**src/rtl/note_pixel_classifier_pkg.sv**
```systemverilog
// Shared constants and types for the note classifier and the colour stage.
package note_pixel_classifier_pkg;

  // Buffer and screen geometry
  localparam int NUM_SLOTS  = 8;
  localparam int H_ACTIVE   = 640;
  localparam int SCROLL_PX  = 2;
  localparam int STAFF_Y0   = 160;
  localparam int LINE_SP    = 16;
  localparam int NUM_LINES  = 5;
  localparam int NOTE_W     = 12;
  localparam int NOTE_H     = 8;
  localparam int PLAYHEAD_X = 80;
  localparam int MAX_PITCH  = 8;

  // Pixel-type bit indices
  localparam int PT_NOTE  = 0;
  localparam int PT_STAFF = 1;
  localparam int PT_TEXT  = 2;
  localparam int PT_RSVD  = 3;
  localparam int PT_PLAY  = 4;

  // Pixel-type one-hot codes
  localparam logic [4:0] PT_NOTE_OH  = 5'b00001;
  localparam logic [4:0] PT_STAFF_OH = 5'b00010;
  localparam logic [4:0] PT_TEXT_OH  = 5'b00100;
  localparam logic [4:0] PT_PLAY_OH  = 5'b10000;

  typedef enum logic [1:0] {
    INSTR_VIOLIN   = 2'd0,
    INSTR_PIANO    = 2'd1,
    INSTR_ELECTRIC = 2'd2,
    INSTR_DEFAULT  = 2'd3
  } instr_e;

  typedef struct packed {
    logic        valid;
    logic [10:0] x;
    logic [3:0]  pitch;
    logic [1:0]  instr;
  } slot_t;

  // Staff positions above the top line clamp to the top line.
  function automatic logic [3:0] sat_pitch(input logic [3:0] p);
    return (p > 4'(MAX_PITCH)) ? 4'(MAX_PITCH) : p;
  endfunction

  // Vertical centre of a note box for a staff position.
  function automatic logic [10:0] note_cy(input logic [3:0] p);
    return 11'(STAFF_Y0 + 4 * LINE_SP) - 11'(p) * 11'(LINE_SP / 2);
  endfunction

  // True when the row lies on one of the staff lines.
  function automatic logic is_staff(input logic [9:0] y);
    logic hit;
    hit = 1'b0;
    for (int k = 0; k < NUM_LINES; k++)
      if ({1'b0, y} == 11'(STAFF_Y0 + k * LINE_SP)) hit = 1'b1;
    return hit;
  endfunction

endpackage

```
**src/rtl/note_pixel_classifier_slot.sv**
```systemverilog
// One note slot: state registers, per-frame scroll/free and pixel hit tests.
module note_slot
  import note_pixel_classifier_pkg::*;
(
  input  logic       clk,
  input  logic       reset_n,
  input  logic       frame_start,
  input  logic       load,
  input  logic [3:0] load_pitch,
  input  logic [1:0] load_instr,
  input  logic [9:0] pix_x,
  input  logic [9:0] pix_y,
  output logic       valid,
  output logic       will_free,
  output logic       valid_next,
  output logic [1:0] instr,
  output logic       hit,
  output logic       playing
);

  slot_t       cur;
  slot_t       nxt;
  logic [10:0] px;
  logic [10:0] py;
  logic [10:0] cy;
  logic        in_x;
  logic        in_y;

  // Next slot state: scroll or free on frame_start, then an allocation overrides.
  always_comb begin
    // NOTE: every always_comb output gets a default first so no latch is inferred.
    nxt       = cur;
    will_free = 1'b0;
    if (frame_start && cur.valid) begin
      if (cur.x < 11'(SCROLL_PX)) begin
        nxt.valid = 1'b0;
        will_free = 1'b1;
      end else begin
        nxt.x = cur.x - 11'(SCROLL_PX);
      end
    end
    if (load) begin
      nxt.valid = 1'b1;
      nxt.x     = 11'(H_ACTIVE);
      nxt.pitch = sat_pitch(load_pitch);
      nxt.instr = load_instr;
    end
  end

  // Slot state register.
  always_ff @(posedge clk or negedge reset_n) begin
    // NOTE: the slot store is small and must come up empty, so every field is reset.
    if (!reset_n) cur <= '0;
    // NOTE: sequential state uses non-blocking assignment only.
    else          cur <= nxt;
  end

  // Hit tests against the current (pre-update) position, widened to 11 bits.
  always_comb begin
    px      = {1'b0, pix_x};
    py      = {1'b0, pix_y};
    cy      = note_cy(cur.pitch);
    in_x    = (px >= cur.x) && (px < cur.x + 11'(NOTE_W));
    in_y    = (py >= cy - 11'(NOTE_H / 2)) && (py < cy + 11'(NOTE_H / 2));
    hit     = cur.valid && in_x && in_y;
    playing = hit && (cur.x <= 11'(PLAYHEAD_X)) && (11'(PLAYHEAD_X) < cur.x + 11'(NOTE_W));
  end

  assign valid      = cur.valid;
  assign valid_next = nxt.valid;
  assign instr      = cur.instr;

endmodule

```
**src/rtl/note_pixel_classifier.sv**
```systemverilog
// Scrolling note buffer and two-stage pixel classifier feeding the colour stage.
module note_pixel_classifier
  import note_pixel_classifier_pkg::*;
(
  input  logic       clk,
  input  logic       reset_n,
  input  logic       frame_start,
  input  logic       note_valid,
  output logic       note_ready,
  input  logic [3:0] note_pitch,
  input  logic [1:0] note_instr,
  input  logic       pix_valid,
  input  logic [9:0] pix_x,
  input  logic [9:0] pix_y,
  input  logic       text_in,
  output logic       out_valid,
  output logic [4:0] pixel_type,
  output logic [1:0] instrument_type,
  output logic [3:0] note_count
);

  logic [NUM_SLOTS-1:0]      valid_v, free_v, next_v, load_v, hit_v, play_v;
  logic [NUM_SLOTS-1:0][1:0] instr_v;
  logic                      found;
  logic [3:0]                count_next;

  logic                      s1_valid, s1_staff, s1_text;
  logic [NUM_SLOTS-1:0]      s1_hit, s1_play, sel_v;
  logic [NUM_SLOTS-1:0][1:0] s1_instr;
  logic [4:0]                type_next;
  logic [1:0]                instr_next;
  logic                      sel_found;

  assign note_ready = ~&valid_v;

  // Allocator: lowest slot that is free now or is being freed by this frame_start.
  always_comb begin
    load_v = '0;
    found  = 1'b0;
    for (int i = 0; i < NUM_SLOTS; i++) begin
      if (!found && (!valid_v[i] || free_v[i])) begin
        load_v[i] = 1'b1;
        found     = 1'b1;
      end
    end
    if (!(note_valid && note_ready)) load_v = '0;
  end

  for (genvar g = 0; g < NUM_SLOTS; g++) begin : g_slot
    note_slot u_slot (
      .clk        (clk),
      .reset_n    (reset_n),
      .frame_start(frame_start),
      .load       (load_v[g]),
      .load_pitch (note_pitch),
      .load_instr (note_instr),
      .pix_x      (pix_x),
      .pix_y      (pix_y),
      .valid      (valid_v[g]),
      .will_free  (free_v[g]),
      .valid_next (next_v[g]),
      .instr      (instr_v[g]),
      .hit        (hit_v[g]),
      .playing    (play_v[g])
    );
  end

  // Occupancy of the slot state that the next edge will load.
  always_comb begin
    count_next = '0;
    for (int i = 0; i < NUM_SLOTS; i++) count_next = count_next + {3'b000, next_v[i]};
  end

  // Occupied-slot counter.
  always_ff @(posedge clk or negedge reset_n) begin
    if (!reset_n) note_count <= '0;
    else          note_count <= count_next;
  end

  // S1: capture per-slot hits, staff/text flags and the instruments they refer to.
  always_ff @(posedge clk or negedge reset_n) begin
    if (!reset_n) begin
      s1_valid <= 1'b0;
      s1_hit   <= '0;
      s1_play  <= '0;
      s1_staff <= 1'b0;
      s1_text  <= 1'b0;
      s1_instr <= '0;
    end else begin
      s1_valid <= pix_valid;
      s1_hit   <= hit_v;
      s1_play  <= play_v;
      s1_staff <= is_staff(pix_y);
      s1_text  <= text_in;
      s1_instr <= instr_v;
    end
  end

  // S2 reduce: priority select and lowest-index instrument of the winning class.
  always_comb begin
    type_next  = '0;
    instr_next = '0;
    sel_found  = 1'b0;
    sel_v      = (|s1_play) ? s1_play : s1_hit;
    if (s1_valid) begin
      if (|s1_play)     type_next = PT_PLAY_OH;
      else if (|s1_hit) type_next = PT_NOTE_OH;
      else if (s1_text) type_next = PT_TEXT_OH;
      else if (s1_staff) type_next = PT_STAFF_OH;
      for (int i = 0; i < NUM_SLOTS; i++) begin
        if (!sel_found && sel_v[i]) begin
          instr_next = s1_instr[i];
          sel_found  = 1'b1;
        end
      end
    end
  end

  // S2 output register.
  always_ff @(posedge clk or negedge reset_n) begin
    if (!reset_n) begin
      out_valid       <= 1'b0;
      pixel_type      <= '0;
      instrument_type <= '0;
    end else begin
      out_valid       <= s1_valid;
      pixel_type      <= type_next;
      instrument_type <= instr_next;
    end
  end

endmodule

```
**config.mk**
```make
export PLATFORM = asap7
export DESIGN_NAME = note_pixel_classifier
export DESIGN_NICKNAME = d
export VERILOG_FILES = /design/src/rtl/note_pixel_classifier_pkg.sv /design/src/rtl/note_pixel_classifier_slot.sv /design/src/rtl/note_pixel_classifier.sv
export SDC_FILE = /design/constraint.sdc
export NUM_CORES = 1
export LEC_CHECK = 0
export ABC_AREA = 1
export ABC_CLOCK_PERIOD_IN_PS = 1040
export BUFFER_PORTS_ARGS = -buffer_cell BUFx2_ASAP7_75t_R
export CELL_PAD_IN_SITES_DETAIL_PLACEMENT = 0
export CELL_PAD_IN_SITES_GLOBAL_PLACEMENT = 1
export CORE_AREA = 1 1 22.5 22.7
export CORNER = BC
export DETAILED_ROUTE_END_ITERATION = 6
export DIE_AREA = 0 0 23.5 23.7
export HOLD_SLACK_MARGIN = 6.0
export PLACE_DENSITY_LB_ADDON = 0.1
export SETUP_SLACK_MARGIN = 40.0
export SYNTH_ARGS = -nofsm -noshare
export SYNTH_HDL_FRONTEND = slang
export SYNTH_SLANG_ARGS = --single-unit
```
**constraint.sdc**
```tcl
# times in ps, capacitances in fF
create_clock -name clk -period 1040 [get_ports clk]
set_clock_uncertainty 15 [all_clocks]
set_input_delay 104 -clock clk [delete_from_list [all_inputs] [get_ports clk]]
set_output_delay 104 -clock clk [all_outputs]
set_load 10 [all_outputs]
```
### Yosys cells after proc, flatten, opt, wreduce, memory -nomap -nowiden

Cells that the tools add are included.

* register bits: 191
* input port bits: 32
* output and inout port bits: 13
* logic and storage cells: 385

* add/subtract/negate cells: 47
* $lt $le $gt $ge: 57
* equality and inequality tests: 13
* mux-type cells: 98
* reductions and logical operators: 121

Operator list (count)
* >= comparator 10 x 11 -> 1 bit: 16
* less-than comparator 10 x 11 -> 1 bit: 16
* two-way mux 18 bit: 8
* two-way mux 12 bit: 8
* adder 11 x 3 -> 11 bit (second input constant): 8
* adder 11 x 4 -> 11 bit (second input constant): 8
* <= comparator 11 x 7 -> 1 bit (second input constant): 8
* less-than comparator 11 x 2 -> 1 bit (second input constant): 8
* less-than comparator 7 x 11 -> 1 bit (first input constant): 8
* two-way mux 11 bit: 8
* subtractor 11 x 2 -> 11 bit (second input constant): 8
* subtractor 11 x 3 -> 11 bit (second input constant): 8
* subtractor 8 x 7 -> 9 bit (first input constant): 8
* logical AND 1 bit: 71
* two-way mux 1 bit: 57
* equality test 10 x 8 -> 1 bit (second input constant): 5
* logical NOT 1 bit: 23
* two-way mux 2 bit: 10
* adder 4 x 1 -> 4 bit: 4
* two-way mux 8 bit: 2
* != test 2 bit (second input constant): 8
* AND reduction 2 bit: 8
* nonzero test 2 bit: 8
* OR reduction 8 bit: 2
* 9 further kinds: 18

### Logic depth before layout (Yosys ltp)

Gate-level depths: netlist of the first run.

* depth in word-level cells: 35
* depth in mapped cells: 20
* gate-level depth less buffers: 19

### Hierarchy

Synthesis of the first run repeated with hierarchy kept, for this count alone.

* cells, all modules: 2074
* area, all modules: 254.669 um2

By module, submodules not included
* note_slot: instances 8, cells an instance 235, area each 28.008 um2, sequential area each 6.444 um2
* note_pixel_classifier: instances 1, cells an instance 194, area each 30.603 um2, sequential area each 17.438 um2

### Worst setup path after synthesis of the first run

Ideal clock, no wire load.

* path type: input -> register
* from: in frame_start
* to: reg note_count[2]
* library setup time: 15.2 ps
* data arrival time: 469.6 ps
* required time: 1009.8 ps
* setup slack: 540.2 ps
* stages: 16
* buffers on the path: 2
* path through: BUFx3 > INVx1 > BUFx3 > NOR2x1 > OAI21x1 > NAND2x2 > AO21x1 > FAx1 > INVx1 > FAx1 > INVx1 > FAx1 > INVx1 > FAx1 > OR2x2 > OAI21x1

RTL lines
* start, declared: line note_pixel_classifier.sv:7 `input logic frame_start,`
* end signal, assigned: line note_pixel_classifier.sv:77 `else note_count <= count_next;`
* end, declared: line note_pixel_classifier.sv:19 `output logic [3:0] note_count`

==> impl_metrics.py, run 1 <==
metrics = {
    "status": {
        "outcome": "complete, no violations",
    },
    "global_routing": {
        "via_count_of_the_first_global_routing_pass": 13596,
        "globalRouteOverflowTotal": 0,
        "grtUsagem4_pct": 2.172,
        "grt_pass1_wl_mm": 7.269,
        "grt_use_total_pct": 10.45,
        "use_m2_pct": 24.96,
        "m3_usage_pct": 21.56,
        "grt_busiest_layer": "M2",
        "pin_count_of_the_biggest_net_entering_global_routing": 127,
    },
    "place": {
        "place_area_um2": 227.4,
        "dp.final_hpwl_mm": 3.513,
        "io_buffer_count": 42,
        "placed_instances": 2022,
        "gpl.final_weighted_congestion": 0.5640,
        "place_worst_setup_slack_ps": 453.3,
    },
    "sta": {
        "finalHoldWorstSlack_ps": 18.05,
        "hold_viol_final": 0,
        "setup-violations-final": 0,
        "maxClockFrequency_mhz": 1879,
        "rsz_0062_raised_after_global_routing": "no",
        "finalCritPeriodShare_pct": 51.18,
        "timing.final.crit_period_ps": 532.2,
        "timing_max_transition_violations_final": 0,
        "postLayoutSetupSlackWorst_ps": 507.8,
        "final.setup.tns_ps": 0,
        "slew_headroom_pct": 13.25,
        "max_slew.worst_pin.slew_ps": 277.6,
    },
    "cts": {
        "clock_tree_from_tritoncts": "done",
        "cts-buffers-inserted": 17,
        "root_buffer": "BUFx8",
        "clock_latency_ps": 63,
        "hold_buffers": 0,
        "cts-resized-gates": 0,
        "cts_sinks": 182,
        "cts_htree_levels": 4,
        "cts_setup_buffers": 0,
        "clk_transition_reported_paths_ps": 12,
        "cts_buffer_depth": 2,
    },
    "die": {
        "row_count": 80,
        "core_area_um2": 463.1,
        "die_x_um": 23.50,
        "die_y_um": 23.70,
        "initial_utilization_pct": 47.21,
        "ioPinCount": 45,
        "dieArea_um2": 557.0,
    },
    "critical_path": {
        "arrival_ps": 564,
        "critical_path.reg2reg.endpoint": "note_count[2]$_DFF_PN0_",
        "cpMostUsedCell": "FAx1",
        "reg2regPathDepth": 16,
        "setup.worst_path.end_class": "flip-flop",
        "cp_slowest_cell": "DFFASRHQNx1",
        "reg2reg_from": "g_slot[0].u_slot.cur[8]$_DFFE_PN0P_",
        "worst-setup-path-type": "reg2reg",
        "critPathMaxStageDelay_ps": 70,
        "crit_path_max_fanout": 12,
        "kind_of_launch_point_of_the_worst_setup_path": "flip-flop",
        "worstPathBufferInverterCount": 3,
        "worstPathCellList": "NAND2x1 -> NOR2x1 -> AND3x1 -> AOI21x1 -> OAI21x1 -> NOR2x1 -> AO21x1 -> FAx1 -> INVx1 -> FAx1 -> INVx1 -> FAx1 -> INVx1 -> FAx1 -> OR2x2 -> OAI21x1",
        "worst-r2r-setup-slack_ps": 508,
        "path_depth": 16,
        "crit_required_ps": 1072,
        "top_delay_family_on_crit_path": "adder cells",
    },
    "detailed_routing": {
        "drt-wirelength-per-cell_um": 2.296,
        "detail_route.first_pass.iterations": 4,
        "ant_nets": 0,
        "initialDrtViolationCount": 351,
        "drc": 0,
        "routed-via-count": 15112,
        "avgViaCountPerCell": 7.357,
        "total_length_of_routed_wires_mm": 4.715,
    },
    "logic_synthesis": {
        "synth_sequential_area_ratio_pct": 31.56,
        "ys_ff_latch": 182,
        "post_synth.cell_area_avg_um2": 0.1268,
        "netlist.top_cell.by_area": "DFFASRHQNx1",
        "ys_dominant_reg_cell": "DFFASRHQNx1",
        "netlist.area_leader.share_pct": 31.56,
        "count_of_yosys_warnings_during_synthesis": 1,
        "yosysUniqueCellTypes": 48,
        "synthesis.area_um2": 218.6,
        "postSynth.asyncResetShare_pct": 100.0,
        "ys_top_cells_by_area": "DFFASRHQNx1 32%, NAND2x1 7.6%, OAI21x1 7.5%, NOR2x1 7.3%, XOR2x2 6.5%",
        "syn-instance-count": 1724,
    },
    "cells_and_area": {
        "syn2layout_area_growth_pct": 7.683,
        "fin_area_um2": 235.4,
        "num-nets-final": 1917,
        "post_route_cells_drive_above_1_share_pct": 19.06,
        "postLayoutCoreUtil_pct": 50.84,
        "antenna_cells_inserted": 0,
        "final-instance-count-excl-fill": 2054,
    },
    "min_path": {
        "hp_class": "reg2reg",
        "worst_hold_path_ep": "s1_instr[15]$_DFF_PN0_",
        "timing.hold.worst_path_depth": 1,
        "hold_path_startpoint": "g_slot[7].u_slot.instr[1]$_DFFE_PN0P_",
    },
    "run": {
        "drv.max_cap_violation_count": 0,
    },
    "power_and_ir_drop": {
        "leakagePower_nw": 122.5,
        "p_total_mw": 1.723,
        "pwr_per_cell_area_nw_per_um2": 7318,
        "max-vdd-ir-drop_v": 0.003212,
    },
}
==> sequential cells by signal (all words and copies together), names as in the netlist <==
name                 count
g_slot.u_slot.instr     16
s1_hit                   8
g_slot.u_slot.valid      8
s1_valid                 1
g_slot.u_slot.cur      112
note_count               4
s1_staff                 1
s1_text                  1
s1_instr                16
out_valid                1
pixel_type               4
s1_play                  8
instrument_type          2
==> where the power goes <==
part | switching, mW | internal [mW]
Clock | 0.127 | 0.164
Sequential | 0.142 | 0.352
Combinational | 0.501 | 0.436
Total | 0.770 | 0.953
==> layout by cell type, fill, tap and decap left out, types with 5 or more instances in the layout <==
cell type | Yosys | final
OAI22x1 | 24 | 24
AND4x1 | 18 | 18
AO22x1 | 23 | 23
AO21x1 | 128 | 128
AND3x4 | 5 | 5
OA211x2 | 7 | 7
AND3x1 | 49 | 49
XOR2x2 | 89 | 89
OAI21x1 | 141 | 141
AO32x1 | 6 | 6
OA22x2 | 7 | 7
NAND2x1 | 191 | 191
OR3x1 | 6 | 6
AOI21x1 | 64 | 64
AND2x2 | 64 | 64
XNOR2x2 | 12 | 12
MAJx2 | 16 | 16
NAND3x1 | 15 | 15
NAND2x2 | 19 | 19
BUFx16f | 0 | 16
OA21x2 | 46 | 46
DFFASRHQNx1 | 182 | 182
TIEHIx1 | 1 | 182
OR5x1 | 9 | 9
INVx1 | 244 | 244
OR2x2 | 5 | 5
OR4x1 | 16 | 16
NOR2x1 | 182 | 182
NOR3x1 | 14 | 14
AOI22x1 | 22 | 22
BUFx2 | 64 | 42
==> synthesized netlist by cell type (18+ instances only) <==
cell           n
AND3x1        49
XOR2x2        89
BUFx2         64
AND4x1        18
OA21x2        46
DFFASRHQNx1  182
NOR2x1       182
AOI22x1       22
AND2x2        64
NAND2x2       19
OAI22x1       24
AO21x1       128
AOI21x1       64
AO22x1        23
OAI21x1      141
INVx1        244
NAND2x1      191
==> worst max-delay path by stage <==
stage	from	to	slack, ps
after floorplan	frame_start	note_count[2]$_DFF_PN0_	540
after global placement	frame_start	note_count[2]$_DFF_PN0_	456
after detailed placement	frame_start	note_count[2]$_DFF_PN0_	453
after CTS	g_slot[0].u_slot.cur[8]$_DFFE_PN0P_	note_count[2]$_DFF_PN0_	512
after global routing	g_slot[0].u_slot.cur[8]$_DFFE_PN0P_	note_count[2]$_DFF_PN0_	489
final	g_slot[0].u_slot.cur[8]$_DFFE_PN0P_	note_count[2]$_DFF_PN0_	508
==> cells by family after synthesis <==
| family | after synthesis | synth area share (%) |
|---|---|---|
| compound gates | 477 | 24.54 |
| xor+xnor | 101 | 7.410 |
| fa+ha+maj | 20 | 1.334 |
| buf+inv | 333 | 8.183 |
| flops | 182 | 31.56 |
| other cells | 2 | 0.04002 |
| simple gates | 609 | 26.93 |
==> layer usage <==
metal	wire (um)	share of wire, %	vias to the layer above
M2	1935	41	8682
M7	0	0	-
M3	2385	51	583
M1	-	-	5772
M5	90	1.9	4
M4	302	6.4	71
M6	1	0.021	0
==> layout make-up <==
type,count,area (um2)
Clock buffer,19,5.613
Clock inverter,13,2.391
Fill cell,2590,227.7
Inverter,247,10.86
Multi-Input combinational cell,1207,131.6
Sequential cell,182,68.99
Tap cell,160,4.666
Tie cell,183,8.004
Timing Repair Buffer,43,3.237
No activity file was read; power rests on OpenSTA's default activity.
==> run 2: changes to the inputs <==
--- a/config.mk
+++ b/config.mk
@@ -6,14 +6,14 @@
 export NUM_CORES = 1
 export LEC_CHECK = 0
 export ABC_AREA = 1
-export ABC_CLOCK_PERIOD_IN_PS = 1040
+export ABC_CLOCK_PERIOD_IN_PS = 430
 export BUFFER_PORTS_ARGS = -buffer_cell BUFx2_ASAP7_75t_R
 export CELL_PAD_IN_SITES_DETAIL_PLACEMENT = 0
 export CELL_PAD_IN_SITES_GLOBAL_PLACEMENT = 1
-export CORE_AREA = 1 1 22.5 22.7
+export CORE_AREA = 1 1 23 23.2
 export CORNER = BC
 export DETAILED_ROUTE_END_ITERATION = 6
-export DIE_AREA = 0 0 23.5 23.7
+export DIE_AREA = 0 0 24 24.2
 export HOLD_SLACK_MARGIN = 6.0
 export PLACE_DENSITY_LB_ADDON = 0.1
 export SETUP_SLACK_MARGIN = 40.0
==> constraint.sdc (replaced) <==
# times in ps, capacitances in fF
create_clock -name clk -period 430 [get_ports clk]
set_clock_uncertainty 15 [all_clocks]
set_input_delay 43 -clock clk [delete_from_list [all_inputs] [get_ports clk]]
set_output_delay 43 -clock clk [all_outputs]
set_load 10 [all_outputs]
==> impl_metrics.py, run 2 (synthesized netlist as in run 1, its figures left out) <==
metrics = {
    "global_routing": {
        "via_count_of_the_first_global_routing_pass": 14072,
        "pin_count_of_the_biggest_net_entering_global_routing": 68,
        "globalRouteOverflowTotal": 0,
        "grt_use_total_pct": 10.30,
        "grt_pass1_wl_mm": 7.468,
    },
    "critical_path": {
        "kind_of_launch_point_of_the_worst_setup_path": "flip-flop",
        "crit_path_end": "note_count[2]$_DFF_PN0_",
        "worst-r2r-setup-slack_ps": 25,
        "crit_required_ps": 463,
        "critical_path.reg2reg.endpoint": "note_count[2]$_DFF_PN0_",
        "arrival_ps": 437,
        "reg2reg_from": "g_slot[1].u_slot.cur[9]$_DFFE_PN0P_",
        "reg2regPathDepth": 16,
        "worst-setup-path-type": "reg2reg",
        "crit_path_max_fanout": 5,
        "setup.worst_path.end_class": "flip-flop",
        "worst_setup_path_startpoint": "g_slot[1].u_slot.cur[9]$_DFFE_PN0P_",
    },
    "die": {
        "die_x_um": 24,
        "die_y_um": 24.20,
        "dieArea_um2": 580.8,
        "ioPinCount": 45,
        "row_count": 81,
        "core_area_um2": 479.5,
        "initial_utilization_pct": 45.59,
    },
    "place": {
        "io_buffer_count": 42,
        "dp.final_hpwl_mm": 3.689,
        "placed_instances": 2098,
        "gpl.final_weighted_congestion": 0.5600,
        "place_area_um2": 234.0,
    },
    "min_path": {
        "timing.hold.worst_path_depth": 5,
        "hp_class": "in2reg",
        "hold_path_startpoint": "pix_valid",
    },
    "cells_and_area": {
        "layout_common_cells": "244 x INVx1, 190 x NAND2x1, 182 x NOR2x1, 182 x DFFASRHQNx1, 182 x TIEHIx1",
        "final-instance-count-excl-fill": 2184,
        "postLayoutCoreUtil_pct": 51.54,
        "antenna_cells_inserted": 0,
        "fin_area_um2": 247.1,
        "post_route_cells_drive_above_1_share_pct": 24.33,
        "layout_commonest_cell": "INVx1",
        "syn2layout_area_growth_pct": 13.04,
        "num-nets-final": 2045,
        "largest_reg_flops": 112,
        "largest-register": "g_slot.u_slot.cur",
    },
    "power_and_ir_drop": {
        "max-vdd-ir-drop_v": 0.007190,
        "leakagePower_nw": 132.8,
        "pwr_per_cell_area_nw_per_um2": 17700,
        "p_total_mw": 4.374,
    },
    "detailed_routing": {
        "initialDrtViolationCount": 214,
        "drc": 0,
        "total_length_of_routed_wires_mm": 4.859,
        "detail_route.first_pass.iterations": 3,
        "avgViaCountPerCell": 7.130,
        "drt-wirelength-per-cell_um": 2.225,
        "routed-via-count": 15573,
        "ant_nets": 0,
    },
    "cts": {
        "cts_sinks": 182,
        "clock_tree_from_tritoncts": "done",
        "root_buffer": "BUFx8",
        "cts_buffer_depth": 2,
        "cts-buffers-inserted": 17,
        "clock_latency_ps": 66,
        "clk_transition_reported_paths_ps": 12,
        "cts_htree_levels": 4,
    },
    "sta": {
        "setup-violations-final": 0,
        "max_slew.worst_pin.slew_ps": 249.4,
        "timing.final.crit_period_ps": 404.6,
        "slew_headroom_pct": 22.06,
        "hold_viol_final": 0,
        "finalCritPeriodShare_pct": 94.10,
        "final.setup.tns_ps": 0,
        "maxClockFrequency_mhz": 2471,
        "rsz_0062_raised_after_global_routing": "yes",
        "timing_max_transition_violations_final": 0,
    },
    "run": {
        "drv.max_cap_violation_count": 0,
    },
    "status": {
        "outcome": "complete, no violations",
    },
}
==> run 2: worst max-delay path: stages, from the launching register on <==
cell and delay, ps:
DFFASRHQNx1 43, AND2x2 23, AND3x4 25, NAND3x1 12, OAI21x1 15, NOR2x1 16
AO21x2 23, FAx1 43, INVx1 17, FAx1 35, INVx1 12, FAx1 17
INVx1 12, FAx1 30, BUFx3 19, OR2x2 19, OAI21x1 9
==> run 2: how the worst min path moves through the flow <==
stage	end	slack [ps]
finish	s1_valid$_DFF_PN0_	10
global route	s1_text$_DFF_PN0_	7
CTS	g_slot[6].u_slot.cur[3]$_DFFE_PN0P_	7
detailed placement	s1_instr[1]$_DFF_PN0_	18
global placement	s1_instr[0]$_DFF_PN0_	18
floorplan	g_slot[0].u_slot.cur[10]$_DFFE_PN0P_	11
==> run 2: cell type report <==
class	count	area (um2)
Multi-Input combinational cell	1207	131.7
Sequential cell	182	68.99
Tap cell	162	4.724
Inverter	247	10.86
Clock inverter	14	3.295
Timing Repair Buffer	171	14.04
Fill cell	2668	232.3
Clock buffer	18	5.482
Tie cell	183	8.004
==> run 2: per-layer routing <==
| metal | part of all wire (%) | GRT usage, % | wire length (um) |
|---|---|---|---|
| M7 | 0 | 0 | 0 |
| M5 | 1.9 | 2.334 | 91 |
| M6 | 0 | 0 | 0 |
| M4 | 7.3 | 2.349 | 353 |
| M3 | 51 | 21.49 | 2489 |
| M2 | 40 | 23.97 | 1925 |
==> run 2: what timing repair did <==
item,4_1_cts,5_1_grt
setup endpoints to repair,3,3
hold buffers,31,0
setup buffers,16,7
endpoints found under the hold margin,65,0
pin swaps,11,6
resized for setup,3,0
==> run 2: power breakdown <==
| group | total (mW) | internal (mW) | switching, mW |
|---|---|---|---|
| sequential | 1.05 | 0.849 | 0.200 |
| clock | 0.725 | 0.400 | 0.325 |
| combinational | 2.60 | 1.20 | 1.40 |
| total | 4.37 | 2.45 | 1.92 |
==> run 2: stage by stage <==
| step | hold slack [ps] | setup WS, ps |
|---|---|---|
| 6_report | 9.777 | 25.38 |
| 5_1_grt | 6.728 | 11.00 |
| 4_1_cts | 7.047 | 26.15 |
| 3_5_place_dp | 18.43 | 12.38 |
| 3_3_place_gp | 18.41 | 14.66 |
| 2_1_floorplan | 11.10 | -7.645 |
==> run 3: changes to the inputs <==
--- a/config.mk
+++ b/config.mk
@@ -6,16 +6,17 @@
 export NUM_CORES = 1
 export LEC_CHECK = 0
 export ABC_AREA = 1
-export ABC_CLOCK_PERIOD_IN_PS = 430
+export ABC_CLOCK_PERIOD_IN_PS = 490
 export BUFFER_PORTS_ARGS = -buffer_cell BUFx2_ASAP7_75t_R
 export CELL_PAD_IN_SITES_DETAIL_PLACEMENT = 0
 export CELL_PAD_IN_SITES_GLOBAL_PLACEMENT = 1
-export CORE_AREA = 1 1 23 23.2
+export CORE_AREA = 1 1 22.5 22.7
 export CORNER = BC
+export CTS_BUF_LIST = BUFx2_ASAP7_75t_R
 export DETAILED_ROUTE_END_ITERATION = 6
-export DIE_AREA = 0 0 24 24.2
+export DIE_AREA = 0 0 23.5 23.7
 export HOLD_SLACK_MARGIN = 6.0
-export PLACE_DENSITY_LB_ADDON = 0.1
+export PLACE_DENSITY = 0.8
 export SETUP_SLACK_MARGIN = 40.0
 export SYNTH_ARGS = -nofsm -noshare
 export SYNTH_HDL_FRONTEND = slang
==> constraint.sdc (replaced) <==
# times in ps, capacitances in fF
create_clock -name clk -period 490 [get_ports clk]
set_clock_uncertainty 15 [all_clocks]
set_input_delay 49 -clock clk [delete_from_list [all_inputs] [get_ports clk]]
set_output_delay 49 -clock clk [all_outputs]
set_load 10 [all_outputs]
==> impl_metrics.py, run 3 (synthesized netlist as in run 1, its figures left out) <==
metrics = {
    "sta": {
        "max_slew.worst_pin.slew_ps": 238.0,
        "slew_headroom_pct": 25.63,
        "timing_max_transition_violations_final": 0,
        "hold_viol_final": 0,
        "finalHoldWorstSlack_ps": 15.90,
        "setup-violations-final": 0,
        "finalCritPeriodShare_pct": 87.89,
        "timing.final.crit_period_ps": 430.7,
        "maxClockFrequency_mhz": 2322,
        "final.setup.tns_ps": 0,
        "rsz_0062_raised_after_global_routing": "no",
    },
    "cells_and_area": {
        "fin_area_um2": 241.2,
        "largest-register": "g_slot.u_slot.cur",
        "post_route_cells_drive_above_1_share_pct": 23.26,
        "layout_commonest_cell": "INVx1",
        "antenna_cells_inserted": 0,
        "num-nets-final": 2018,
        "multiInputGateArea_um2": 131.7,
        "syn2layout_area_growth_pct": 10.34,
        "largest_reg_flops": 112,
        "regArea_um2": 68.99,
        "fillerInstances": 2463,
        "postLayoutCoreUtil_pct": 52.09,
        "layout_common_cells": "243 x INVx1, 191 x NAND2x1, 182 x NOR2x1, 182 x DFFASRHQNx1, 182 x TIEHIx1",
    },
    "detailed_routing": {
        "total_length_of_routed_wires_mm": 4.682,
        "ant_nets": 0,
        "drc": 0,
        "drt-wirelength-per-cell_um": 2.173,
        "routed-via-count": 15577,
        "initialDrtViolationCount": 268,
        "detail_route.first_pass.iterations": 4,
        "avgViaCountPerCell": 7.228,
    },
    "cts": {
        "root_buffer": "BUFx2",
        "cts_sinks": 182,
        "cts-buffers-inserted": 17,
        "clk_transition_reported_paths_ps": 40,
        "cts_buffer_depth": 2,
        "clock_tree_from_tritoncts": "done",
        "clock_latency_ps": 75,
        "cts_htree_levels": 4,
    },
    "critical_path": {
        "arrival_ps": 475,
        "top_delay_family_on_crit_path": "adder cells",
        "kind_of_launch_point_of_the_worst_setup_path": "flip-flop",
        "cpMostUsedCell": "FAx1",
        "reg2reg_from": "g_slot[1].u_slot.cur[9]$_DFFE_PN0P_",
        "setup.worst_path.end_class": "flip-flop",
        "critical_path.reg2reg.endpoint": "note_count[2]$_DFF_PN0_",
        "cp_slowest_cell": "DFFASRHQNx1",
        "reg2regPathDepth": 16,
        "critPathMaxStageDelay_ps": 56,
        "crit_required_ps": 534,
        "worstPathCellList": "AND2x2 -> AND3x4 -> NAND3x1 -> OAI21x1 -> NOR2x1 -> AO21x2 -> FAx1 -> INVx1 -> FAx1 -> INVx1 -> FAx1 -> INVx1 -> FAx1 -> BUFx3 -> OR2x2 -> OAI21x1",
        "worstPathBufferInverterCount": 4,
        "crit_path_max_fanout": 5,
        "worst-r2r-setup-slack_ps": 59,
        "worst-setup-path-type": "reg2reg",
    },
    "die": {
        "initial_utilization_pct": 47.21,
        "row_count": 80,
        "die_y_um": 23.70,
        "core_area_um2": 463.1,
        "die_x_um": 23.50,
        "ioPinCount": 45,
        "dieArea_um2": 557.0,
    },
    "place": {
        "place_area_um2": 229.5,
        "gpl.final_weighted_congestion": 0.5703,
        "dp.final_hpwl_mm": 3.454,
        "io_buffer_count": 42,
    },
    "min_path": {
        "hold_path_startpoint": "text_in",
        "worst_hold_path_ep": "s1_text$_DFF_PN0_",
        "timing.hold.worst_path_depth": 6,
        "hp_class": "in2reg",
    },
    "power_and_ir_drop": {
        "p_total_mw": 3.470,
        "share_of_power_burned_in_the_clock_network_pct": 9.9,
        "power.sequential.fraction_pct": 28.5,
        "reported_net_switching_power_mw": 1.640,
        "max-vdd-ir-drop_v": 0.004022,
        "cell_internal_pwr_mw": 1.830,
        "sw_frac_of_total_pct": 47.25,
        "power_share_of_the_combinational_group_pct": 61.6,
        "leakagePower_nw": 124.7,
        "pwr_per_cell_area_nw_per_um2": 14390,
    },
    "global_routing": {
        "via_count_of_the_first_global_routing_pass": 14042,
        "pin_count_of_the_biggest_net_entering_global_routing": 58,
        "grt_use_total_pct": 10.40,
        "globalRouteOverflowTotal": 0,
        "grt_pass1_wl_mm": 7.322,
    },
    "run": {
        "drv.max_cap_violation_count": 0,
    },
    "status": {
        "outcome": "complete, no violations",
    },
}
==> run 3: cell types whose count changed in the layout (fill, tap and decap cells not counted), sizes merged <==
cell / change
CKINVDC: +5
BUF: -28
INV: -4
==> run 3: metal layers <==
layer	routed length, um	global-route usage, %	vias to the layer above
M5	98	2.466	0
M7	0	0	-
M2	1759	24.44	8828
M3	2422	21.80	714
M4	402	1.903	61
M6	0	0	0
M1	-	-	5974
==> run 3: cell type report <==
class / instances / share of cell area (%)
Multi-Input combinational cell: 1207 / 54.58
Sequential cell: 182 / 28.60
Timing Repair Buffer: 144 / 4.672
Inverter: 247 / 4.509
Tie cell: 183 / 3.318
Tap cell: 160 / 1.934
Clock inverter: 15 / 1.874
Clock buffer: 17 / 0.5138
==> run 3: tightest hold or removal path, stage by stage <==
cell and delay, ps:
BUFx2 11, BUFx2 12, BUFx2 12, BUFx2 12
BUFx2 12, BUFx2 12
==> run 3: per-stage QoR <==
stage | setup WS [ps] | cells
2_1_floorplan | 45.17 | 1905
4_1_cts | 41.21 | 2129
3_5_place_dp | 20.59 | 2047
6_report | 59.34 | 2155
5_1_grt | 39.24 | 2155
3_3_place_gp | 24.78 | 2047
==> run 3: power groups by stage <==
| stage | combinational (mW) | clock, mW | sequential [mW] |
|---|---|---|---|
| 2_1_floorplan | 2.03 | 0 | 0.898 |
| 3_3_place_gp | 2.05 | 0 | 1.01 |
| 3_5_place_dp | 2.07 | 0 | 1.01 |
| 4_1_cts | 2.10 | 0.352 | 0.998 |
| 5_1_grt | 2.24 | 0.372 | 1.01 |
| 6_report | 2.14 | 0.344 | 0.990 |
==> run 3: worst max path at each step <==
| stage | from | end | cells past startpoint |
|---|---|---|---|
| after detailed placement | frame_start | note_count[2]$_DFF_PN0_ | 15 |
| after CTS | g_slot[2].u_slot.cur[10]$_DFFE_PN0P_ | note_count[2]$_DFF_PN0_ | 17 |
| after global placement | frame_start | note_count[2]$_DFF_PN0_ | 15 |
| final | g_slot[1].u_slot.cur[9]$_DFFE_PN0P_ | note_count[2]$_DFF_PN0_ | 16 |
| after floorplan | frame_start | note_count[2]$_DFF_PN0_ | 16 |
| after global routing | g_slot[0].u_slot.cur[7]$_DFFE_PN0P_ | note_count[2]$_DFF_PN0_ | 17 |
==> run 3: what timing repair did <==
item / CTS / global route
cloned: 0 / 0
gates resized for setup: 0 / 2
pin swaps: 1 / 10
hold buffers: 48 / 3
setup endpoints to repair: 3 / 3
setup buffers: 2 / 23
hold endpoints to repair: 121 / 5
